<file path="src/rtl/dpdm_rx.sv">
// dpdm_rx: DP/DM line receiver. Detects SOP/SYNC, forwards line bits, detects EOP and classifies by length.
// Define DPDM_RX_SYNC_EN to insert a 2-flop input synchronizer (reset to J), adding two cycles of latency.
module dpdm_rx #(
    parameter int TOK_LEN  = 28,
    parameter int DATA_LEN = 92,
    parameter int HS_LEN   = 12,
    parameter int MAX_LEN  = 100,
    parameter int IDLE_RUN = 8
) (
    input  logic       clk,
    input  logic       rst,
    input  logic       dp,
    input  logic       dm,
    output logic       bstr,
    output logic       bstr_valid,
    output logic       pkt_start,
    output logic       pkt_done,
    output logic [6:0] pkt_len,
    output logic [1:0] pkt_type,
    output logic       pkt_err,
    output logic [1:0] err_code
);
    typedef enum logic [2:0] {S_IDLE, S_SYNC, S_DATA, S_EOP1, S_EOP2, S_ERR} state_t;

    localparam int RUN_W = $clog2(IDLE_RUN + 1);
    localparam logic [RUN_W-1:0] RUN_END = RUN_W'(IDLE_RUN);
    localparam logic [RUN_W-1:0] RUN_ONE = RUN_W'(1);
    localparam logic [6:0] MAX_C = 7'(MAX_LEN);
    localparam logic [1:0] ERR_SYNC = 2'b00, ERR_EOP = 2'b01, ERR_OVF = 2'b10, ERR_SE1 = 2'b11;

    function automatic logic [1:0] classify(input logic [6:0] len);
        if (len == 7'(TOK_LEN))       return 2'b01;
        else if (len == 7'(DATA_LEN)) return 2'b10;
        else if (len == 7'(HS_LEN))   return 2'b11;
        else                          return 2'b00;
    endfunction

    logic [1:0] line;

`ifdef DPDM_RX_SYNC_EN
    logic [1:0] sync_p0_q, sync_p1_q;
    always_ff @(posedge clk or posedge rst) begin
        if (rst) begin
            sync_p0_q <= 2'b10;
            sync_p1_q <= 2'b10;
        end else begin
            sync_p0_q <= {dp, dm};
            sync_p1_q <= sync_p0_q;
        end
    end
    assign line = sync_p1_q;
`else
    assign line = {dp, dm};
`endif

    state_t           state_q, state_d;
    logic [6:0]       cnt_q, cnt_d;
    logic [RUN_W-1:0] run_q, run_d;
    logic             bstr_q, bstr_d, bstr_valid_q, bstr_valid_d;
    logic             pkt_start_q, pkt_start_d, pkt_done_q, pkt_done_d, pkt_err_q, pkt_err_d;
    logic [6:0]       pkt_len_q, pkt_len_d;
    logic [1:0]       pkt_type_q, pkt_type_d, err_code_q, err_code_d;
    logic             is_j, is_k, is_se0, is_se1, sync_dp;

    assign is_j   = (line == 2'b10);
    assign is_k   = (line == 2'b01);
    assign is_se0 = (line == 2'b00);
    assign is_se1 = (line == 2'b11);
    // Expected dp for SYNC sample index cnt: K J K J K J K K
    assign sync_dp = (cnt_q == 7'd7) ? 1'b0 : cnt_q[0];

    always_comb begin
        state_d      = state_q;
        cnt_d        = cnt_q;
        run_d        = '0;
        bstr_d       = 1'b0;
        bstr_valid_d = 1'b0;
        pkt_start_d  = 1'b0;
        pkt_done_d   = 1'b0;
        pkt_err_d    = 1'b0;
        pkt_len_d    = pkt_len_q;
        pkt_type_d   = pkt_type_q;
        err_code_d   = err_code_q;
        case (state_q)
            S_IDLE: begin
                if (is_k) begin
                    state_d      = S_SYNC;
                    cnt_d        = 7'd1;
                    bstr_valid_d = 1'b1;
                    pkt_start_d  = 1'b1;
                end
            end
            S_SYNC: begin
                if (is_se1) begin
                    state_d = S_ERR; pkt_err_d = 1'b1; err_code_d = ERR_SE1;
                end else if ((is_j || is_k) && line[1] == sync_dp) begin
                    bstr_d       = line[1];
                    bstr_valid_d = 1'b1;
                    cnt_d        = cnt_q + 7'd1;
                    if (cnt_q == 7'd7) state_d = S_DATA;
                end else begin
                    state_d = S_ERR; pkt_err_d = 1'b1; err_code_d = ERR_SYNC;
                end
            end
            S_DATA: begin
                // SE0 is tested before overflow so an EOP on the last legal count still completes
                if (is_se0) begin
                    state_d = S_EOP1;
                end else if (is_se1) begin
                    state_d = S_ERR; pkt_err_d = 1'b1; err_code_d = ERR_SE1;
                end else if (cnt_q + 7'd1 == MAX_C) begin
                    state_d = S_ERR; pkt_err_d = 1'b1; err_code_d = ERR_OVF;
                end else begin
                    bstr_d       = line[1];
                    bstr_valid_d = 1'b1;
                    cnt_d        = cnt_q + 7'd1;
                end
            end
            S_EOP1: begin
                if (is_se0) begin
                    state_d = S_EOP2;
                end else begin
                    state_d = S_ERR; pkt_err_d = 1'b1; err_code_d = ERR_EOP;
                end
            end
            S_EOP2: begin
                if (is_j) begin
                    state_d    = S_IDLE;
                    pkt_done_d = 1'b1;
                    pkt_len_d  = cnt_q;
                    pkt_type_d = classify(cnt_q);
                end else begin
                    state_d = S_ERR; pkt_err_d = 1'b1; err_code_d = ERR_EOP;
                end
            end
            S_ERR: begin
                if (is_j) begin
                    if (run_q + RUN_ONE == RUN_END) state_d = S_IDLE;
                    else                            run_d   = run_q + RUN_ONE;
                end
            end
            default: state_d = S_IDLE;
        endcase
    end

    always_ff @(posedge clk or posedge rst) begin
        if (rst) begin
            state_q      <= S_IDLE;
            cnt_q        <= '0;
            run_q        <= '0;
            bstr_q       <= 1'b0;
            bstr_valid_q <= 1'b0;
            pkt_start_q  <= 1'b0;
            pkt_done_q   <= 1'b0;
            pkt_err_q    <= 1'b0;
            pkt_len_q    <= '0;
            pkt_type_q   <= '0;
            err_code_q   <= '0;
        end else begin
            state_q      <= state_d;
            cnt_q        <= cnt_d;
            run_q        <= run_d;
            bstr_q       <= bstr_d;
            bstr_valid_q <= bstr_valid_d;
            pkt_start_q  <= pkt_start_d;
            pkt_done_q   <= pkt_done_d;
            pkt_err_q    <= pkt_err_d;
            pkt_len_q    <= pkt_len_d;
            pkt_type_q   <= pkt_type_d;
            err_code_q   <= err_code_d;
        end
    end

    assign bstr       = bstr_q;
    assign bstr_valid = bstr_valid_q;
    assign pkt_start  = pkt_start_q;
    assign pkt_done   = pkt_done_q;
    assign pkt_err    = pkt_err_q;
    assign pkt_len    = pkt_len_q;
    assign pkt_type   = pkt_type_q;
    assign err_code   = err_code_q;
endmodule

</file>
<file path="config.mk">
export PLATFORM = ihp-sg13g2
export DESIGN_NAME = dpdm_rx
export DESIGN_NICKNAME = d
export VERILOG_FILES = /design/src/rtl/dpdm_rx.sv
export SDC_FILE = /design/constraint.sdc
export NUM_CORES = 1
export LEC_CHECK = 0
export CAP_MARGIN = 0
export CORE_MARGIN = 20
export CORE_UTILIZATION = 50
export CTS_CLUSTER_SIZE = 4
export DETAILED_ROUTE_END_ITERATION = 6
export DONT_BUFFER_PORTS = 1
export GPL_TIMING_DRIVEN = 0
export HOLD_SLACK_MARGIN = 0.12
export PLACE_DENSITY_LB_ADDON = 0.3
export SYNTH_ARGS = -nofsm -noshare
export SYNTH_HDL_FRONTEND = slang
export SYNTH_SLANG_ARGS = --single-unit
</file>
<file path="constraint.sdc">
create_clock -name clk -period 2.1 [get_ports clk]
set_input_delay 0.21 -clock clk [delete_from_list [all_inputs] [get_ports clk]]
set_output_delay 0.21 -clock clk [all_outputs]
set_load 0.1 [all_outputs]
</file>
==> summary.txt, run 1 <==
Run status
  • Outcome: finished, final reports clean

Clock tree
  • CTS tree: done
  • Post-CTS Setup Bufs: 0
  • Clk buf depth: 2
  • Worst-Skew Late Latency: 230 ps
  • Clk sinks: 30
  • Clock root buffer: buf_4
  • Num CTS Buffers: 9
  • H-tree levels: 3
  • Resize count post-CTS: 0
  • Post-CTS Hold Buffers: 1
  • Clock slew at reported path FFs: 40 ps

Finish
  • Register area: 1470 um2
  • Share of cells above drive strength 1: 12.89%
  • Final core occ: 58.36%
  • Final Non-Filler Cells: 194
  • Final net count: 198
  • Most frequent cells in the layout: dfrbpq_1, o21ai_1, nor2_1
  • Layout area overhead: 8.027%
  • Multi-input logic area: 1299 um2
  • Finished Cell Area: 3199 um2
  • Filler cell count: 273
  • Commonest non-fill, non-tap cell in the layout: dfrbpq_1
  • Number of inserted diodes: 0

Routing
  • Final ANT Viol Nets: 0
  • Drt first pass iters: 4
  • Wirelength, routed: 5116 um
  • Routed vias: 1373
  • Post-DR wirelength/cell: 26.37 um
  • Via-to-Cell Ratio: 7.077
  • Residual DRC count: 0
  • Drt initial violations: 114

Min path
  • Worst hold path type: in -> reg

Timing
  • Clock Skews: 10.07 ps
  • Max-fanout violation count: 0
  • Max Clk Rate: 0.6089 GHz
  • Tmin final: 1642 ps
  • Max-slew violations: 0
  • Fin. Hold Viols: 0
  • # setup viols final: 0
  • Worst-margin pin slew: 444.6 ps
  • Final WS setup: 457.6 ps
  • Setup TNS: 0 ps
  • RSZ-0062 raised after global routing: no
  • Part of the cycle the worst path needs: 78.21%
  • Hold WS: 133.5 ps
  • Rel. slew slack: 82.27%

Global routing
  • Vias in the first global route: 1342
  • Number of antenna violations at the first check in global routing: 0
  • Largest net degree at the start of global routing: 9
  • GRT overflow: 0
  • First-pass GRT wire length: 8344 um
  • Total track usage: 5.546%

Power
  • Clock share of power: 14.0%
  • Sw Share: 35.00%
  • Lkg Pwr: 162.4 nW
  • Pwr dens: 662.4 nW/um2
  • Comb power frac: 24.7%
  • Max VDD drop: 6316 uV
  • Switching power total: 741.6 uW
  • PnR Total Power: 2.119 mW
  • Flop pwr share: 61.3%
  • Internal power: 1.377 mW

Floorplanning
  • Initial Utilization: 54.02%
  • DIE AREA: 13680 um2
  • Tapcells: 0
  • Die Y: 117.0 um
  • Core area: 5481 um2
  • Rows: 19
  • I/O pin count: 20
  • Die Wd: 117.0 um

Synth
  • Synth Register Bits: 30
  • Cell area after synthesis: 2961 um2
  • Avg Cell Area, Syn: 17.32 um2
  • Synth warn: 1
  • Syn_nets: 175
  • Cells after Synth: 171
  • Number of distinct library cells after synthesis: 34
  • Register area share after synthesis: 49.63%

Setup path
  • Worst Path Required: 2200 ps
  • Startpoint class of the critical path: flop
  • Crit Path Max Fanout: 8
  • Crit path kind: reg -> reg
  • Crit. End Element: flop
  • Worst EP arrival: 1750 ps

Place
  • Cells after DPL: 182
  • Post-place setup slack: 515.9 ps
  • Area after DPL: 3041 um2
  • IO buf count: 0
  • DP Wirelength: 3834 um
  • Placer congestion estimate: 0.4855

Job
  • Max Cap Violations: 0
-- per-layer routing --
layer	vias up	wire length, um	global-route usage (%)
Metal5	-	3	0
Metal4	2	345	0.2410
Metal3	77	2292	8.279
Metal2	624	2475	14.49
Metal1	670	-	-
-- layout make-up --
| class | instances | share of cell area [%] |
|---|---|---|
| inverters | 10 | 1.929 |
| plain buffers | 8 | 4.084 |
| clock buffers | 9 | 4.084 |
| flip-flops and latches | 30 | 45.94 |
| clock inverters | 2 | 0.3403 |
| multi-input cells | 123 | 40.61 |
| repair buffers | 12 | 3.006 |
-- final timing paths --
| kind | startpoint | endpoint | slack, ps | cells after the start |
|---|---|---|---|---|
| setup reg to reg | cnt_q[0]$_DFFE_PP0P_ | cnt_q[0]$_DFFE_PP0P_ | 460 | 10 |
| min in group asynchronous | rst | state_q[2]$_DFFE_PP0P_ | 310 | 2 |
| hold reg to reg | run_q[3]$_DFF_PP0_ | run_q[3]$_DFF_PP0_ | 270 | 2 |
| hold / removal | dm | pkt_start$_DFF_PP0_ | 130 | 2 |
| max in group asynchronous | rst | pkt_type[1]$_DFFE_PP0P_ | 1460 | 3 |
| setup / recovery | cnt_q[0]$_DFFE_PP0P_ | cnt_q[0]$_DFFE_PP0P_ | 460 | 10 |
-- Yosys cell counts --
library cell   n  area share, %
nor4_2         3            2.2
o21ai_1       20            6.1
nand4_1        3            1.1
xnor2_1        1           0.49
inv_2          1           0.25
nor2b_2        2           0.86
dfrbpq_1      30             50
buf_4          1           0.49
buf_8          4            3.2
nand2b_1       6            1.8
inv_1          8            1.5
and2_1         5            1.5
inv_4          1           0.37
nand2_1        7            1.7
a21oi_1        5            1.5
buf_1          3           0.74
xor2_1         2           0.98
nor2b_1        5            1.5
a221oi_1       5            2.5
nor2_2         1           0.37
nor2_1        18            4.4
nand3b_1       2           0.86
nor3_1         8            2.5
mux2_1        10            6.1
or2_1          4            1.2
nor4_1         1           0.37
nand2_2        1           0.37
nand3_1        6            1.8
a21o_2         1           0.49
a22oi_1        3            1.1
nand2b_2       1           0.49
a21o_1         1           0.43
and4_1         1           0.49
or4_1          1           0.49
-- registers in the layout, indices dropped and copies added (netlist names) --
register / count
bstr: 1
state_q: 3
err_code: 2
pkt_len: 7
pkt_done: 1
cnt_q: 7
bstr_valid: 1
pkt_start: 1
run_q: 4
pkt_type: 2
pkt_err: 1
-- power by group through the flow --
stage               Combinational, mW  Sequential [mW]  Clock (mW)
floorplan                       0.413             1.28           0
global placement                0.471             1.31           0
detailed placement              0.509             1.31           0
CTS                             0.515             1.30       0.302
global route                    0.572             1.32       0.323
finish                          0.523             1.30       0.297
-- critical path, cell delays in order (launching register included) --
cell and delay [ps]:
dfrbpq_1 190, buf_8 70, buf_1 160, nand3b_1 190
nor4_2 170, nor3_1 80, a221oi_1 200, buf_4 180
or2_1 100, buf_8 90, mux2_1 90
-- logic make-up (layout without fill, tap and decap cells) --
group	Yosys count	after routing	share of synthesized area [%]
DFF	30	30	49.63
muxes	10	10	6.128
xor gates and xnor gates	3	3	1.471
buffers and inverters	18	41	6.495
and+or+nand+nor	75	75	24.14
AOI/OAI and AO/OA	35	35	12.13
Note: power is estimated with default switching activity, not from simulation.
==> run 2, diff against run 1 <==
==> constraint.sdc (replaced) <==
create_clock -name clk -period 1.59 [get_ports clk]
set_input_delay 0.159 -clock clk [delete_from_list [all_inputs] [get_ports clk]]
set_output_delay 0.159 -clock clk [all_outputs]
set_load 0.1 [all_outputs]
==> run 2 against run 1 <==
- register-to-register slack got worse by 360 ps
- sequential share of layout area fell by 0.92 points
- critical endpoint unchanged
- combinational power rose by 40%
- global-route usage barely moved
- routed wire length rose by 1.8%
- critical path depth fell by 2
- clock skew fell by 1.2 ps
- first-iteration DRC count fell by 0.88%
- count of clock-buffer cells in the layout did not move
==> summary.txt, run 2 (synthesized netlist as in run 1, its figures left out) <==
Run status
  • Outcome: finished, final reports clean

Routing
  • Residual DRC count: 0
  • Wirelength, routed: 5207 um
  • Drt first pass iters: 4
  • WL Metal4: 448 um
  • Wire length on Metal3: 2246 um
  • Final ANT Viol Nets: 0
  • Post-DR wirelength/cell: 26.04 um
  • Via-to-Cell Ratio: 7.035
  • WL Metal2: 2473 um
  • Routed vias: 1407
  • Drt initial violations: 113

Place
  • Cells after DPL: 182
  • Area after DPL: 3041 um2
  • DP Wirelength: 3834 um
  • IO buf count: 0
  • Placer congestion estimate: 0.4855

Floorplanning
  • Core area: 5481 um2
  • DIE AREA: 13680 um2
  • Initial Utilization: 54.02%
  • I/O pin count: 20
  • Tapcells: 0
  • Die Y: 117.0 um
  • Rows: 19
  • Die Wd: 117.0 um

Finish
  • Number of inserted diodes: 0
  • Share of cells above drive strength 1: 16.00%
  • Commonest non-fill, non-tap cell in the layout: dfrbpq_1
  • Layout area overhead: 10.78%
  • Final Non-Filler Cells: 200
  • Final net count: 204
  • Most frequent cells in the layout: dfrbpq_1, o21ai_1, nor2_1
  • Finished Cell Area: 3280 um2

Global routing
  • First-pass GRT wire length: 8316 um
  • GRT overflow: 0
  • Largest net degree at the start of global routing: 9
  • Number of antenna violations at the first check in global routing: 0
  • Total track usage: 5.538%
  • Vias in the first global route: 1345

Setup path
  • Crit. End Element: flop
  • Crit Path Max Fanout: 8
  • Worst reg2reg path endpoint: cnt_q[0]$_DFFE_PP0P_
  • Worst EP arrival: 1600 ps
  • Reg2reg path depth: 8
  • Crit path kind: reg -> reg
  • Startpoint class of the critical path: flop
  • CP Capture Point: cnt_q[0]$_DFFE_PP0P_
  • Slack of the worst reg-to-reg path: 90 ps
  • Worst R2R Start: cnt_q[4]$_DFFE_PP0P_
  • CP Launch Point: cnt_q[4]$_DFFE_PP0P_
  • Worst Path Required: 1690 ps

Min path
  • Worst hold path type: in -> reg

Power
  • Max VDD drop: 8311 uV
  • PnR Total Power: 2.842 mW
  • Pwr dens: 866.3 nW/um2
  • Lkg Pwr: 159.1 nW
  • Sw Share: 34.72%
  • Internal power: 1.855 mW
  • Switching power total: 986.7 uW
  • Clock share of power: 13.7%
  • Comb power frac: 25.7%
  • Flop pwr share: 60.6%

Job
  • Max Cap Violations: 0

Timing
  • Fin. Hold Viols: 0
  • Part of the cycle the worst path needs: 94.12%
  • Tmin final: 1496 ps
  • Setup TNS: 0 ps
  • Rel. slew slack: 82.24%
  • # setup viols final: 0
  • Max-slew violations: 0
  • RSZ-0062 raised after global routing: no
  • Clock Skews: 8.843 ps
  • Max Clk Rate: 0.6682 GHz
  • Max-fanout violation count: 0
  • Worst-margin pin slew: 445.4 ps

Clock tree
  • Clock slew at reported path FFs: 40 ps
  • Clk sinks: 30
  • Worst-Skew Late Latency: 220 ps
  • Clk buf depth: 2
  • CTS tree: done
  • H-tree levels: 3
  • Clock root buffer: buf_4
  • Num CTS Buffers: 9
[run 2: cell type report]
class                   instances  area [um2]
repair buffers                 18       170.6
multi-input cells             123        1299
inverters                      10       61.69
fillers                       267        2201
clock inverters                 2       10.89
flip-flops and latches         30        1477
clock buffers                   9       130.6
plain buffers                   8       130.6
[run 2: critical path: stages (launching register included)]
cell and delay [ps]:
dfrbpq_2 230, nor4_2 180, a21o_2 170, mux2_1 180, a221oi_1 200, buf_4 150, or2_1 90, buf_8 90
mux2_1 90
[run 2: worst min path at each step]
| stage | from | endpoint | slack (ps) | cells past startpoint |
|---|---|---|---|---|
| final | dp | bstr$_DFF_PP0_ | 160 | 2 |
| after global routing | dp | bstr$_DFF_PP0_ | 150 | 2 |
| after CTS | dp | bstr$_DFF_PP0_ | 140 | 2 |
| after detailed placement | dp | state_q[1]$_DFFE_PP0P_ | 250 | 1 |
| after global placement | dp | state_q[1]$_DFFE_PP0P_ | 250 | 1 |
| after floorplan | dp | state_q[1]$_DFFE_PP0P_ | 230 | 1 |
[run 2: metrics by stage]
stage / hold slack (ps) / utilization [%] / worst slack [ps]
2_1_floorplan: 233.1 / - / 235.5
3_3_place_gp: 245.0 / 54.02 / 84.51
3_5_place_dp: 249.2 / 55.48 / 5.930
4_1_cts: 144.0 / 58.82 / 15.26
5_1_grt: 148.9 / 59.85 / 7.706
6_report: 162.4 / 59.85 / 93.54
[run 2: per-layer routing]
layer   vias up  share of wire, %  global-route usage (%)
Metal1      682                 -                       -
Metal2      620                47                   14.32
Metal3       99                43                   8.279
Metal4        6               8.6                  0.3787
Metal5        -              0.71                       0
[run 2: power by group through the flow]
stage | Sequential (mW) | Combinational [mW] | Clock, mW
after floorplan | 1.68 | 0.545 | 0
after global placement | 1.73 | 0.622 | 0
final | 1.72 | 0.730 | 0.389
after detailed placement | 1.73 | 0.672 | 0
after global routing | 1.74 | 0.794 | 0.426
after CTS | 1.72 | 0.688 | 0.399
[run 2: repair_timing]
item | 4_1_cts | 5_1_grt
resized for setup | 0 | 9
setup endpoints to repair | 1 | 9
pin swaps | 0 | 3
hold buffers | 2 | 0
setup buffers | 1 | 4
endpoints found under the hold margin | 3 | 0
==> run 3, diff against run 2 <==
--- a/config.mk
+++ b/config.mk
@@ -14,6 +14,7 @@
 export GPL_TIMING_DRIVEN = 0
 export HOLD_SLACK_MARGIN = 0.12
 export PLACE_DENSITY_LB_ADDON = 0.3
+export RECOVER_POWER = 50
 export SYNTH_ARGS = -nofsm -noshare
 export SYNTH_HDL_FRONTEND = slang
 export SYNTH_SLANG_ARGS = --single-unit
==> run 3 against run 2 <==
- first-iteration DRC count up 3.5%
- routed wire length unchanged
- clock power about the same
- cell area down 0.50%
==> summary.txt, run 3 (synthesized netlist as in run 1, its figures left out) <==
Routing
  • Wire length on Metal3: 2274 um
  • Routed vias: 1393
  • WL Metal4: 466 um
  • Residual DRC count: 0
  • Drt first pass iters: 4
  • Final ANT Viol Nets: 0
  • Post-DR wirelength/cell: 26.04 um
  • Wirelength, routed: 5207 um
  • Max layer used: Metal5
  • Drt initial violations: 117
  • Via-to-Cell Ratio: 6.965
  • WL Metal2: 2450 um

Setup path
  • Crit. End Element: flop
  • Worst Path Required: 1690 ps
  • Crit path kind: reg -> reg
  • Worst EP arrival: 1590 ps
  • Startpoint class of the critical path: flop
  • Crit Path Max Fanout: 8

Floorplanning
  • I/O pin count: 20
  • Initial Utilization: 54.02%
  • Core area: 5481 um2
  • Tapcells: 0
  • Die Y: 117.0 um
  • Die Wd: 117.0 um
  • DIE AREA: 13680 um2
  • Rows: 19

Timing
  • # setup viols final: 0
  • Fin. Hold Viols: 0
  • Max-slew violations: 0
  • Tmin final: 1491 ps
  • Worst-margin pin slew: 445.4 ps
  • Clock Skews: 9.223 ps
  • Max-fanout violation count: 0
  • Rel. slew slack: 82.24%
  • Part of the cycle the worst path needs: 93.77%
  • Hold WS: 163.0 ps
  • RSZ-0062 raised after global routing: no
  • Setup TNS: 0 ps
  • Max Clk Rate: 0.6707 GHz

Finish
  • Share of cells above drive strength 1: 15.50%
  • Final net count: 204
  • Number of inserted diodes: 0
  • Final core occ: 59.55%
  • Commonest non-fill, non-tap cell in the layout: dfrbpq_1
  • Most frequent cells in the layout: dfrbpq_1, o21ai_1, nor2_1
  • Layout area overhead: 10.23%

Clock tree
  • Clock slew at reported path FFs: 40 ps
  • Clk sinks: 30
  • Worst-Skew Late Latency: 220 ps
  • H-tree levels: 3
  • Num CTS Buffers: 9
  • Clock root buffer: buf_4
  • Clk buf depth: 2
  • CTS tree: done

Place
  • IO buf count: 0
  • Placer congestion estimate: 0.4855
  • DP Wirelength: 3834 um

Global routing
  • Total track usage: 5.538%
  • GRT overflow: 0
  • Number of antenna violations at the first check in global routing: 0
  • Vias in the first global route: 1345
  • Largest net degree at the start of global routing: 9
  • First-pass GRT wire length: 8316 um

Power
  • Lkg Pwr: 159.3 nW
  • Pwr dens: 868.8 nW/um2
  • Max VDD drop: 8309 uV

Run status
  • Outcome: finished, final reports clean

Min path
  • Worst hold path type: in -> reg

Job
  • Max Cap Violations: 0
[run 3: cell types whose count changed in the layout (fill, tap and decap cells not counted)]
| cell | previous run | this run |
|---|---|---|
| buf_1 | 16 | 17 |
| buf_8 | 4 | 3 |
[run 3: per-layer routing]
| layer | GRT usage [%] | vias up |
|---|---|---|
| Metal1 | - | 681 |
| Metal4 | 0.3787 | 2 |
| Metal3 | 8.279 | 101 |
| Metal5 | 0 | - |
| Metal2 | 14.32 | 609 |
[run 3: repair_timing]
action,in CTS,in global routing
endpoints found under the hold margin,3,0
pin swaps,0,3
hold buffers,2,0
setup buffers,1,4
endpoints found under the setup margin,1,9
gates resized for setup,0,9
[run 3: final timing paths]
path	startpoint	end	slack (ps)	depth (start not counted)
max in group asynchronous	rst	pkt_type[1]$_DFFE_PP0P_	1000	3
setup / recovery	cnt_q[4]$_DFFE_PP0P_	cnt_q[0]$_DFFE_PP0P_	100	8
hold / removal	dp	bstr$_DFF_PP0_	160	2
hold reg to reg	run_q[3]$_DFF_PP0_	run_q[3]$_DFF_PP0_	270	2
min in group asynchronous	rst	state_q[2]$_DFFE_PP0P_	260	2
setup reg to reg	cnt_q[4]$_DFFE_PP0P_	cnt_q[0]$_DFFE_PP0P_	100	8
[run 3: final cells by class]
class | instances | area, um2
inverter | 10 | 61.69
sequential | 30 | 1477
fill | 269 | 2217
multi-input combinational | 123 | 1299
clock buffer | 9 | 130.6
clock inverter | 2 | 10.89
timing repair buffer | 18 | 170.6
buffer | 8 | 114.3
[run 3: per-stage QoR]
stage,power (mW),instance area [um2],instances,worst slack [ps]
after floorplan,2.230,2961,171,235.5
after global placement,2.350,2961,171,84.51
after detailed placement,2.405,3041,182,5.930
after CTS,2.809,3224,196,15.26
after global routing,2.958,3264,200,7.706
final,2.836,3264,200,99.06
[run 3: where the power goes]
group	switching [mW]	internal, mW
Combinational	0.372	0.352
Sequential	0.435	1.29
Clock	0.180	0.210
Total	0.986	1.85
[run 3: worst max-delay path, stage by stage, from the launching register on]
cell      delay, ps
dfrbpq_2        230
nor4_2          180
a21o_2          170
mux2_1          180
a221oi_1        190
buf_4           150
or2_1            90
buf_8            90
mux2_1           90
